===== src/rtl/hazard_pkg.sv =====
// Shared definitions for the 3-stage pipeline hazard controller:
// RV32 opcode values, hazard FSM state encoding and the canonical NOP.
package hazard_pkg;

   localparam logic [6:0] OP     = 7'b0110011;
   localparam logic [6:0] OP_IMM = 7'b0010011;
   localparam logic [6:0] LOAD   = 7'b0000011;
   localparam logic [6:0] STORE  = 7'b0100011;
   localparam logic [6:0] BRANCH = 7'b1100011;
   localparam logic [6:0] JALR   = 7'b1100111;
   localparam logic [6:0] JAL    = 7'b1101111;
   localparam logic [6:0] LUI    = 7'b0110111;
   localparam logic [6:0] AUIPC  = 7'b0010111;

   // addi x0, x0, 0
   localparam logic [31:0] NOP = 32'h00000013;

   typedef enum logic [1:0] {
      RUN      = 2'd0,
      LD_STALL = 2'd1,
      FLUSH    = 2'd2
   } hz_state_t;

endpackage


===== src/rtl/hz_src_decode.sv =====
// Source-register decode for the EX-stage instruction: extracts rs1/rs2
// and flags which of them the opcode actually reads, so that stale field
// bits in U/J-type encodings never raise a false hazard.
module hz_src_decode
   import hazard_pkg::*;
(
   input  logic [31:0] ex_instr,
   output logic [4:0]  rs1,
   output logic [4:0]  rs2,
   output logic        rs1_used,
   output logic        rs2_used
);

   logic [6:0] opcode;
   logic       unused_bits;

   assign opcode = ex_instr[6:0];
   assign rs1    = ex_instr[19:15];
   assign rs2    = ex_instr[24:20];

   // funct/rd/immediate bits play no part in source detection
   assign unused_bits = ^{ex_instr[31:25], ex_instr[14:7]};

   // Which source fields are architecturally read by this opcode
   always_comb begin
      rs1_used = 1'b0;
      rs2_used = 1'b0;
      case (opcode)
         OP: begin
            rs1_used = 1'b1;
            rs2_used = 1'b1;
         end
         OP_IMM: rs1_used = 1'b1;
         LOAD:   rs1_used = 1'b1;
         STORE: begin
            rs1_used = 1'b1;
            rs2_used = 1'b1;
         end
         BRANCH: begin
            rs1_used = 1'b1;
            rs2_used = 1'b1;
         end
         JALR:   rs1_used = 1'b1;
         default: begin
            rs1_used = 1'b0;
            rs2_used = 1'b0;
         end
      endcase
   end

endmodule


===== src/rtl/hazard_ctrl.sv =====
// Hazard / control unit for the IF | DE+EX | MEM+WB pipeline.
// Compares EX sources against the MEM/WB destination to drive forwarding,
// load-use stall/bubble and taken-branch redirect/flush. A small FSM
// stretches stalls and flushes over LOAD_STALL_CYCLES / FLUSH_CYCLES.
// Optional build macro HAZARD_PERF_EN adds stall_cnt / flush_cnt counters.
module hazard_ctrl
   import hazard_pkg::*;
#(
   parameter int LOAD_STALL_CYCLES = 1,
   parameter int FLUSH_CYCLES      = 2
)
(
   input  logic        clk,
   input  logic        rst,
   input  logic [31:0] ex_instr,
   input  logic [4:0]  mw_rd,
   input  logic        mw_reg_wr,
   input  logic        mw_is_load,
   input  logic        br_taken,
   output logic        fwd_a,
   output logic        fwd_b,
   output logic        stall_if,
   output logic        bubble_mw,
   output logic        flush_ex,
   output logic        pc_redirect,
   output logic        busy
`ifdef HAZARD_PERF_EN
   ,
   output logic [31:0] stall_cnt,
   output logic [31:0] flush_cnt
`endif
);

   localparam int CNT_MAX = (LOAD_STALL_CYCLES > FLUSH_CYCLES) ? LOAD_STALL_CYCLES : FLUSH_CYCLES;
   localparam int CNT_W   = $clog2(CNT_MAX + 1);

   logic [4:0]       rs1;
   logic [4:0]       rs2;
   logic             rs1_used;
   logic             rs2_used;
   logic             match_a;
   logic             match_b;
   logic             load_use;

   hz_state_t        state_reg;
   hz_state_t        state_next;
   logic [CNT_W-1:0] cnt_reg;
   logic [CNT_W-1:0] cnt_next;

   logic             fwd_a_raw;
   logic             fwd_b_raw;
   logic             stall_raw;
   logic             bubble_raw;
   logic             flush_raw;
   logic             redirect_raw;

   hz_src_decode u_src_decode (
      .ex_instr (ex_instr),
      .rs1      (rs1),
      .rs2      (rs2),
      .rs1_used (rs1_used),
      .rs2_used (rs2_used)
   );

   // x0 is hard-wired zero, so a write to it never creates a dependency
   assign match_a  = rs1_used & (rs1 == mw_rd) & (mw_rd != 5'd0) & mw_reg_wr;
   assign match_b  = rs2_used & (rs2 == mw_rd) & (mw_rd != 5'd0) & mw_reg_wr;
   assign load_use = (match_a | match_b) & mw_is_load;

   // Next-state and raw output decode; load-use has priority over a branch
   always_comb begin
      state_next   = state_reg;
      cnt_next     = cnt_reg;
      fwd_a_raw    = 1'b0;
      fwd_b_raw    = 1'b0;
      stall_raw    = 1'b0;
      bubble_raw   = 1'b0;
      flush_raw    = 1'b0;
      redirect_raw = 1'b0;
      case (state_reg)
         RUN: begin
            stall_raw  = load_use;
            bubble_raw = load_use;
            fwd_a_raw  = match_a & ~mw_is_load;
            fwd_b_raw  = match_b & ~mw_is_load;
            if (load_use) begin
               if (LOAD_STALL_CYCLES > 1) begin
                  state_next = LD_STALL;
                  cnt_next   = CNT_W'(LOAD_STALL_CYCLES - 1);
               end
            end else if (br_taken) begin
               redirect_raw = 1'b1;
               flush_raw    = 1'b1;
               if (FLUSH_CYCLES > 1) begin
                  state_next = FLUSH;
                  cnt_next   = CNT_W'(FLUSH_CYCLES - 1);
               end
            end
         end
         LD_STALL: begin
            stall_raw  = 1'b1;
            bubble_raw = 1'b1;
            if (cnt_reg == CNT_W'(1)) begin
               state_next = RUN;
               cnt_next   = '0;
            end else begin
               cnt_next = cnt_reg - CNT_W'(1);
            end
         end
         FLUSH: begin
            flush_raw = 1'b1;
            if (cnt_reg == CNT_W'(1)) begin
               state_next = RUN;
               cnt_next   = '0;
            end else begin
               cnt_next = cnt_reg - CNT_W'(1);
            end
         end
         default: begin
            state_next = RUN;
            cnt_next   = '0;
         end
      endcase
   end

   // FSM state and remaining-cycle counter
   always_ff @(posedge clk) begin
      if (!rst) begin
         state_reg <= RUN;
         cnt_reg   <= '0;
      end else begin
         state_reg <= state_next;
         cnt_reg   <= cnt_next;
      end
   end

   // Outputs are held low for as long as reset is asserted
   assign fwd_a       = rst & fwd_a_raw;
   assign fwd_b       = rst & fwd_b_raw;
   assign stall_if    = rst & stall_raw;
   assign bubble_mw   = rst & bubble_raw;
   assign flush_ex    = rst & flush_raw;
   assign pc_redirect = rst & redirect_raw;
   assign busy        = rst & (state_reg != RUN);

`ifdef HAZARD_PERF_EN
   logic [31:0] stall_cnt_reg;
   logic [31:0] flush_cnt_reg;

   // Free-running event counters, wrapping naturally at 2^32
   always_ff @(posedge clk) begin
      if (!rst) begin
         stall_cnt_reg <= '0;
         flush_cnt_reg <= '0;
      end else begin
         if (stall_if) stall_cnt_reg <= stall_cnt_reg + 32'd1;
         if (flush_ex) flush_cnt_reg <= flush_cnt_reg + 32'd1;
      end
   end

   assign stall_cnt = rst ? stall_cnt_reg : 32'd0;
   assign flush_cnt = rst ? flush_cnt_reg : 32'd0;
`endif

endmodule


===== config.mk =====
export PLATFORM = asap7
export DESIGN_NAME = hazard_ctrl
export DESIGN_NICKNAME = d
export VERILOG_FILES = /design/src/rtl/hazard_pkg.sv /design/src/rtl/hz_src_decode.sv /design/src/rtl/hazard_ctrl.sv
export SDC_FILE = /design/constraint.sdc
export NUM_CORES = 1
export LEC_CHECK = 0
export BUFFER_PORTS_ARGS = -buffer_cell BUFx2_ASAP7_75t_R
export CAP_MARGIN = 40
export CORE_MARGIN = 1
export CORE_UTILIZATION = 41
export CORNER = BC
export CTS_CLUSTER_DIAMETER = 25
export CTS_CLUSTER_SIZE = 28
export DETAILED_ROUTE_END_ITERATION = 8
export HOLD_SLACK_MARGIN = 12.0
export PLACE_DENSITY_LB_ADDON = 0.25
export RECOVER_POWER = 100
export SKIP_LAST_GASP = 1
export SYNTH_ARGS = -nofsm -noshare
export SYNTH_HDL_FRONTEND = slang
export SYNTH_HIERARCHICAL = 1
export SYNTH_MINIMUM_KEEP_SIZE = 0
export SYNTH_SLANG_ARGS = --single-unit

===== constraint.sdc =====
# times in ps, capacitances in fF
create_clock -name clk -period 420 [get_ports clk]
set_input_delay 84 -clock clk [delete_from_list [all_inputs] [get_ports clk]]
set_output_delay 84 -clock clk [all_outputs]
set_load 1 [all_outputs]

==> impl_results.md, run 1 <==
* Dpl cell area at 9.20 um2
* Num ports at slightly below 50
* Starting Density at 0.453
* Area growth from synthesis to layout at 36.8%
* Fin. max-slew vios at 0
* Cell Rows at 14
* Seq/Total Area, Yosys at 0.126
* DRC viols at 0
* # H-tree levels at 1
* Final ANT Viol Nets at 0
* Worst skew pair latency at ~25 ps
* Largest register FFs at 2
* Status: finished, final reports clean
* Nets@finish at 130
* Vias in the first global route at 644
* M2 WL at ~50 um
* First-pass GRT wire length at 245 um
* VDD IR max at 2720 uV
* Synth area leader: XNOR2x2
* Final setup viols at 0
* Filler cells at 112
* Largest net degree at the start of global routing at 10
* Total Routing Usage GR at 0.0528
* Mapped Nets at 105
* Via/cell ratio at ~5.3
* Clock transition at path regs at 7 ps
* CP Launch Type: primary input
* Avg Inst Size Synth at 0.110 um2
* Fraction of layout cells with a size suffix above 1 at 0.724
* Period utilisation layout at 0.723
* Most common cell after layout, fill and taps aside: BUFx2
* CTS tree: built
* Core Util, Final at 0.620
* Yosys top cell area share at 0.254
* #FFs+latches synth at 3
* Hold Path Class: reg2reg
* Iteration-0 DRC Markers at 0
* Post-route minimum period at 304 ps
* Yosys warns at 33
* Avg WL per Cell at 1.26 um
* Number of CTS-inserted buffers at 3
* RePlAce Congestion at roughly 0.48
* Leak pwr at 6.03 nW
* Area contributors post-synth: XNOR2x2, BUFx2, DFFHQNx1
* Cells after synthesis at 63
* Routed M4 length at 27 um
* Distinct cells, synth at 21
* Die area at 37.4 um2
* Clk buf depth at 2
* Number of inserted diodes at 0
* MaxCap Viol Count at 0
* Count of final hold-check violations at 0
* Hold Slack at 56.3 ps
* Pre-Repair DR Iteration Count at 1
* Design area at 9.49 um2
* Worst-Margin Slew at approximately 44 ps
* Max Fclk at 3.29 GHz
* Relative slew slack at 0.862
* Hpwl dp at between 100 and 150 um
* Critical setup path kind: in2out
* Worst Skew at roughly 0.76 ps
* Most frequent cells in the layout: BUFx2, XNOR2x2, INVx1, AND4x1, OA21x2
* Hold-fix buffers at CTS at 0
* Core ar. at 15.3 um2
* Clk sink count at 3
* CTS root buf: BUFx2
* Crit. End Element: output port
* Multi-input logic area at 4.74 um2
* Die span in y at 6.11 um
* Wire length on M3 at 50 um
* Most used flip-flop cell after synthesis: DFFHQNx1
* Total grt overflow at 0
* Input/output buffers at 33
* DIE WIDTH at 6.11 um
* Seq. cell area at 0.875 um2
* Crit Path Max Fanout at 4
* Design Power at 0.0537 mW
* Post-CTS setup buffer count at 0
* Setup TNS at 0 ps
* # resized after CTS at 0
* Crit path required time at 336 ps
* Routed WL at 145 um
* Pwr Density at 5660 mW/mm2
* DR vias at between 600 and 700
* RSZ-0062 raised after global routing: no
* Async set-or-reset flop fraction in the synthesized netlist at 0
* Mapped Area at between 6 and 7 um2
* Critical Path AT at 220 ps
-- logic make-up (layout without fill, tap and decap cells) --
logic type                after synthesis  after routing  synth area share
xor gates and xnor gates               11             11             0.254
DFF                                     3              3             0.126
AOI/OAI and AO/OA                      10             10             0.172
and+or+nand+nor                        18             18             0.256
buffers and inverters                  21             45             0.191
-- worst paths after layout --
| check | slack [ps] | endpoint | from | cells after the start |
|---|---|---|---|---|
| worst max-delay path | 116 | flush_ex | ex_instr[3] | 8 |
| worst max register to register | 288 | cnt_reg[1] | state_reg[1] | 4 |
| worst min-delay path | 56 | cnt_reg[1] | cnt_reg[1] | 2 |
| worst min register to register | 56 | cnt_reg[1] | cnt_reg[1] | 2 |
-- stage by stage --
step                      cells  setup WS, ps
after global placement      111           117
after detailed placement    111           116
after floorplan              63           130
after CTS                   115           116
final                       115           116
after global routing        115           111
-- Yosys cell counts (2+ instances only) --
library cell  count
AND2x2            2
AND3x1            3
AND4x1            6
AND4x2            3
BUFx2            12
DFFHQNx1          3
INVx1             7
OA21x2            4
XNOR2x2          11
-- critical path: stages --
cell     delay [ps]
BUFx2            12
INVx2             4
AND3x1           19
AND4x2           27
AO33x2           25
AOI21x1          14
OA21x2           20
BUFx2            14
-- area by class of cell --
cell class,count,share of cell area
Multi-Input combinational cell,39,0.499
Timing Repair Buffer,33,0.253
Sequential cell,3,0.0922
Clock buffer,4,0.0307
Inverter,8,0.0384
Tap cell,28,0.0860
-- report_power, final --
| part | internal, mW | switching (mW) |
|---|---|---|
| Sequential | 0.0121 | 0.00136 |
| Combinational | 0.0144 | 0.00789 |
| Clock | 0.0124 | 0.00559 |
| Total | 0.0389 | 0.0148 |
-- metal layers --
layer  vias to the layer above  part of all wire  GRT usage
M1                         254                 -          -
M2                         295              0.34     0.0950
M3                          44              0.34     0.0845
M4                          17              0.19     0.0496
M5                           0              0.11     0.0376
M6                           0                 0          0
M7                           -                 0          0
(Power assumes the default switching activity.)
==> run 2, diff against run 1 <==
--- a/config.mk
+++ b/config.mk
@@ -5,10 +5,11 @@
 export SDC_FILE = /design/constraint.sdc
 export NUM_CORES = 1
 export LEC_CHECK = 0
+export ABC_AREA = 1
 export BUFFER_PORTS_ARGS = -buffer_cell BUFx2_ASAP7_75t_R
 export CAP_MARGIN = 40
 export CORE_MARGIN = 1
-export CORE_UTILIZATION = 41
+export CORE_UTILIZATION = 45
 export CORNER = BC
 export CTS_CLUSTER_DIAMETER = 25
 export CTS_CLUSTER_SIZE = 28
==> constraint.sdc (replaced) <==
# times in ps, capacitances in fF
create_clock -name clk -period 280 [get_ports clk]
set_input_delay 56 -clock clk [delete_from_list [all_inputs] [get_ports clk]]
set_output_delay 56 -clock clk [all_outputs]
set_load 1 [all_outputs]
==> run 2 against run 1 <==
Compared with the run above:
- the run now ends with negative setup slack unresolved
- synthesized area rose by 56%
- design area rose by 54%
- register-to-register slack got worse by 150 ps
- synthesized cell count rose by 76%
- routed wire length rose by 28%
- sequential share of layout area fell by 3.2 points
- worst setup slack got worse by 120 ps
- sequential power rose by 56%
- combinational power rose by 120%
- final cell count rose by 52%
- via count rose by 43%
- critical path type unchanged
- largest cell class unchanged
==> impl_results.md, run 2 <==
* Via/cell ratio at around 5.0
* Fin cells at between 150 and 200
* Min-Delay Path Depth at 1
* Failing checks: negative setup slack
* CTS root buf: BUFx2
* Most common cell after layout, fill and taps aside: BUFx2
* Most frequent cells in the layout: BUFx2, NOR2x1, NAND2x1, INVx1, BUFx3
* Seq/Total Area, Yosys at 0.0806
* Final setup viols at 2
* CTS tree: built
* Die area at 47.7 um2
* Post-place setup slack at -4.65 ps
* Core Util, Final at 0.656
* Commonest cells in the netlist: NAND2x1, NOR2x1, INVx1
* Pwr Density at 6710 mW/mm2
* Fraction of layout cells with a size suffix above 1 at 0.468
* Largest net degree at the start of global routing at 10
* DRC viols at 0
* Die span in y at 6.91 um
* Number of inserted diodes at 0
* Worst-Margin Slew at 63.0 ps
* Period utilisation layout at 1.00
* Setup TNS at -0.774 ps
* Final WS setup at -0.675 ps
* Starting Density at 0.486
* Mapped Nets at 153
* Synth area leader: NAND2x1
* Crit Path Max Fanout at 4
* Status: complete, but fails checks
* Dpl cells at 170
* DR vias at about 900
* Worst R2R Path Depth at 4
* Num ports at 49
* Worst path depth at 13
* Critical setup path kind: in2out
* Worst skew pair latency at between 20 and 30 ps
* M4 usage at 0.0240
* First-pass GRT wire length at around 320 um
* Crit Reg-Reg Startpoint: state_reg[1]
* Total Routing Usage GR at 0.0492
* CP delay by family, top: simple AND/OR/NAND/NOR gates
* Filler cells at between 100 and 150
* M2 usage at 0.101
* Relative slew slack at 0.803
* Input/output buffers at 33
* Area growth from synthesis to layout at 34.8%
* Cells after synthesis at 111
* MaxCap Viol Count at 0
* Hold Slack at 40.4 ps
* Worst Skew at 0.820 ps
* Hold Path Class: reg2reg
* Vias in the first global route at about 890
* Clock transition at path regs at 7 ps
* Critical Path AT at roughly 220 ps
* Most used flip-flop cell after synthesis: DFFHQNx1
* Flop2flop setup slack at about 140 ps
* Cell Rows at 17
* Yosys top cell area share at 0.169
* RSZ-0062 raised after global routing: yes
* # H-tree levels at 1
* Most common cell in the netlist: NAND2x1
* Clk sink count at 3
* Max Fclk at 3.56 GHz
* Total grt overflow at 0
* GRT Max-Usage Layer: M2
* DIE WIDTH at 6.91 um
* Leak pwr at 9.41 nW
* Area contributors post-synth: NAND2x1, NOR2x1, AOI21x1
* Nets@finish at 184
* #FFs+latches synth at 3
* Crit. End Element: output port
* Core ar. at 22.3 um2
* Post-route minimum period at 281 ps
* Avg WL per Cell at approximately 1.1 um
* Async set-or-reset flop fraction in the synthesized netlist at 0
* Critical Path, Cell by Cell: BUFx3 -> NAND2x2 -> NOR2x1 -> NAND2x1 -> NAND2x1 -> AND2x2 -> NAND2x1 -> NOR2x1 -> NAND2x1 -> NOR2x1 -> OAI21x1 -> AND4x2 -> BUFx3
* Critical path buffers and inverters at 2
* Pre-Repair DR Iteration Count at 2
* Hold endpoint: cnt_reg[0]
* Crit path required time at about 220 ps
* Hold_sp: cnt_reg[0]
* Distinct cells, synth at 19
* Final ANT Viol Nets at 0
* Avg Inst Size Synth at ~0.098 um2
* Worst R2R End: cnt_reg[1]
* CP max stage cell: AND4x2
* Worst path most repeated cell: NAND2x1
* Yosys warns at 33
* Largest register FFs at 2
* M3 Use GR at 0.0897
* Routed WL at 186 um
* Iteration-0 DRC Markers at 10
* CP Launch Type: primary input
* RePlAce Congestion at 0.484
* Fin. max-slew vios at 0
* Clk buf depth at 2
* VDD IR max at 2750 uV
* Number of CTS-inserted buffers at 3
* Count of final hold-check violations at 0
* Hpwl dp at roughly 170 um
* Max incr delay on CP at 27 ps
* Mapped Area at 10.8 um2
[run 2: layout make-up]
cell class / instances / area, um2 / share of cell area
inverter: 19 / 0.933 / 0.0638
tap: 34 / 0.991 / 0.0678
timing repair buffer: 39 / 3.31 / 0.226
sequential: 3 / 0.875 / 0.0598
clock buffer: 4 / 0.292 / 0.0199
multi-input combinational: 76 / 8.22 / 0.562
[run 2: worst max-delay path by stage]
stage / from / to
finish: ex_instr[0] / pc_redirect
global route: ex_instr[0] / bubble_mw
CTS: ex_instr[2] / pc_redirect
detailed placement: ex_instr[1] / pc_redirect
global placement: ex_instr[1] / pc_redirect
floorplan: ex_instr[1] / stall_if
[run 2: where the power goes]
part | leakage [nW] | total (mW) | switching, mW | internal, mW
sequential | 0.479 | 0.0210 | 0.00270 | 0.0183
clock | 0.174 | 0.0273 | 0.00869 | 0.0186
combinational | 8.76 | 0.0498 | 0.0252 | 0.0246
total | 9.41 | 0.0981 | 0.0366 | 0.0615
[run 2: worst reg2reg max path, stage delays in order (launching register included)]
cell and delay [ps]:
DFFHQNx1 59, INVx1 31, NAND2x1 9, AO21x1 18, AOI21x1 9
[run 2: metrics by stage]
stage	instance area (um2)	power, mW
global route	14.6	0.102
finish	14.6	0.0981
CTS	14.1	0.0959
global placement	13.6	0.0672
floorplan	10.8	0.0574
detailed placement	13.6	0.0678
[run 2: what timing repair did]
item	4_1_cts	5_1_grt
hold buffers	0	0
hold endpoints to repair	0	0
gates cloned	0	0
resized for setup	5	17
pin swaps	5	10
setup buffers	1	0
endpoints found under the setup margin	1	4
[run 2: kinds of logic (layout without fill, tap and decap cells)]
logic type                after synthesis  count (layout)  synth area share
and+or+nand+nor                        54              54             0.480
DFF                                     3               3            0.0806
buffers and inverters                  32              62             0.183
AOI/OAI and AO/OA                      15              15             0.152
xor gates and xnor gates                7               7             0.105
[run 2: layer usage]
metal / routed length [um] / vias to the layer above
M3: 86 / 49
M5: 13 / 0
M4: 17 / 14
M7: 0 / -
M1: - / 383
M6: 0 / 0
M2: 68 / 428
==> run 3, diff against run 2 <==
--- a/config.mk
+++ b/config.mk
@@ -11,6 +11,7 @@
 export CORE_MARGIN = 1
 export CORE_UTILIZATION = 45
 export CORNER = BC
+export CTS_BUF_LIST = BUFx16f_ASAP7_75t_R
 export CTS_CLUSTER_DIAMETER = 25
 export CTS_CLUSTER_SIZE = 28
 export DETAILED_ROUTE_END_ITERATION = 8
==> constraint.sdc (replaced) <==
# times in ps, capacitances in fF
create_clock -name clk -period 280 [get_ports clk]
set_input_delay 42 -clock clk [delete_from_list [all_inputs] [get_ports clk]]
set_output_delay 42 -clock clk [all_outputs]
set_load 1 [all_outputs]
==> run 3 against run 2 <==
Compared with the run above:
- largest cell class unchanged
- the flow now finishes without violations
- sequential power about the same
- fmax grew 7.4%
- global-route usage is essentially flat
- highest routed layer unchanged
- critical endpoint unchanged
- sequential share of layout area rose by 0.20 points
==> impl_results.md, run 3 (synthesized netlist as in run 2, its figures left out) <==
* Status: finished, final reports clean
* Hold Path Class: in2reg
* DR vias at 808
* Crit Path Max Fanout at 4
* Total grt overflow at 0
* Worst Skew at 0.489 ps
* Via/cell ratio at 4.78
* Relative slew slack at 0.803
* Iteration-0 DRC Markers at 1
* CTS tree: built
* DRC viols at 0
* Number of CTS-inserted buffers at 3
* Fin. max-slew vios at 0
* # resized after CTS at 0
* Fraction of layout cells with a size suffix above 1 at 0.400
* Worst skew pair latency at roughly 26 ps
* Post-route minimum period at 261 ps
* Critical setup path kind: in2out
* Largest register FFs at 2
* Reported net switching power at 0.0440 mW
* Input/output buffers at 33
* Die area at 47.7 um2
* Most frequent cells in the layout: BUFx2, NAND2x1, NOR2x1, INVx1, AOI21x1
* # H-tree levels at 1
* Leak pwr at 8.82 nW
* Setup TNS at 0 ps
* CTS root buf: BUFx16f
* DIE WIDTH at 6.91 um
* First-pass GRT wire length at 315 um
* Core ar. at 22.3 um2
* Max Fclk at 3.83 GHz
* Starting Density at 0.486
* Core Util, Final at 0.635
* Cell internal pwr at 0.138 mW
* Routed WL at 174 um
* Clock transition at path regs at 5 ps
* Total Routing Usage GR at 0.0489
* Post-place setup slack at 17.6 ps
* Nets@finish at 178
* Cell Rows at 17
* Period utilisation layout at 0.934
* Number of inserted diodes at 0
* Clock power share at 0.635
* Num ports at 49
* MaxCap Viol Count at 0
* Crit path required time at 238 ps
* Hold-fix buffers at CTS at 0
* Die span in y at 6.91 um
* Clk buf depth at 2
* Hpwl dp at 163 um
* Post-CTS setup buffer count at 0
* Sw Ratio at 0.242
* Avg WL per Cell at 1.03 um
* Worst-Margin Slew at 62.9 ps
* VDD IR max at 9110 uV
* Filler cells at 145
* Count of final hold-check violations at 0
* Final ANT Viol Nets at 0
* CP Launch Type: primary input
* Combinational share of power at 0.249
* RSZ-0062 raised after global routing: no
* Clk sink count at 3
* Area growth from synthesis to layout at 30.5%
* Seq pwr share at 0.116
* Final setup viols at 0
* RePlAce Congestion at a little under 0.5
* Crit. End Element: output port
* Pwr Density at 12800 mW/mm2
* Vias in the first global route at 878
* Pre-Repair DR Iteration Count at 2
* Final WS setup at 18.6 ps
* Most common cell after layout, fill and taps aside: BUFx2
* Largest net degree at the start of global routing at 10
* Critical Path AT at 219 ps
## run 3: cell count changes in the layout (fill, tap and decap cells not counted), sizes merged
cell  previous run  this run
BUF             43        36
INV             19        20
## run 3: power by group through the flow
stage          Combinational (mW)  Clock [mW]  Sequential [mW]
2_1_floorplan              0.0376           0           0.0198
3_3_place_gp               0.0448           0           0.0212
3_5_place_dp               0.0454           0           0.0213
4_1_cts                    0.0455       0.116           0.0211
5_1_grt                    0.0473       0.118           0.0212
6_report                   0.0452       0.115           0.0210
## run 3: final timing paths
| kind | start | slack [ps] | to | depth (start not counted) |
|---|---|---|---|---|
| worst min-delay path | br_taken | 40 | cnt_reg[0] | 3 |
| worst max register to register | state_reg[1] | 144 | cnt_reg[1] | 4 |
| worst max-delay path | ex_instr[2] | 19 | pc_redirect | 14 |
| worst min register to register | cnt_reg[0] | 40 | cnt_reg[0] | 1 |
## run 3: per-stage QoR
step / std cells / total power [mW] / cell area [um2] / hold slack, ps
finish: 169 / 0.182 / 14.2 / 40.3
global route: 169 / 0.186 / 14.2 / 41.1
CTS: 169 / 0.183 / 14.2 / 40.1
detailed placement: 165 / 0.0666 / 13.2 / 40.6
global placement: 165 / 0.0660 / 13.2 / 40.1
floorplan: 111 / 0.0574 / 10.8 / 38.9
## run 3: critical path: stages
cell     delay, ps
BUFx2           13
INVx2            5
NAND2x1          9
NOR2x1          10
NAND2x1         10
NAND2x1          9
AND2x2          16
NAND2x1          8
NOR2x1           9
NAND2x1          9
NOR2x1          12
OAI21x1         21
AND4x2          29
BUFx2           14
## run 3: area by class of cell
cell class / count / area (um2) / share of cell area
repair buffers: 33 / 2.41 / 0.170
flip-flops and latches: 3 / 0.875 / 0.0618
clock buffers: 3 / 0.962 / 0.0680
multi-input cells: 76 / 7.99 / 0.564
inverters: 19 / 0.889 / 0.0628
clock inverters: 1 / 0.0437 / 0.00309
well taps: 34 / 0.991 / 0.0700
## run 3: metal layers
metal,wire length (um),global-route usage,share of wire,vias to the layer above
M4,19,0.0283,0.11,12
M1,-,-,-,371
M7,0,0,0,-
M3,72,0.0865,0.41,36
M2,70,0.0995,0.40,389
M5,12,0.0271,0.069,0
M6,0,0,0,0
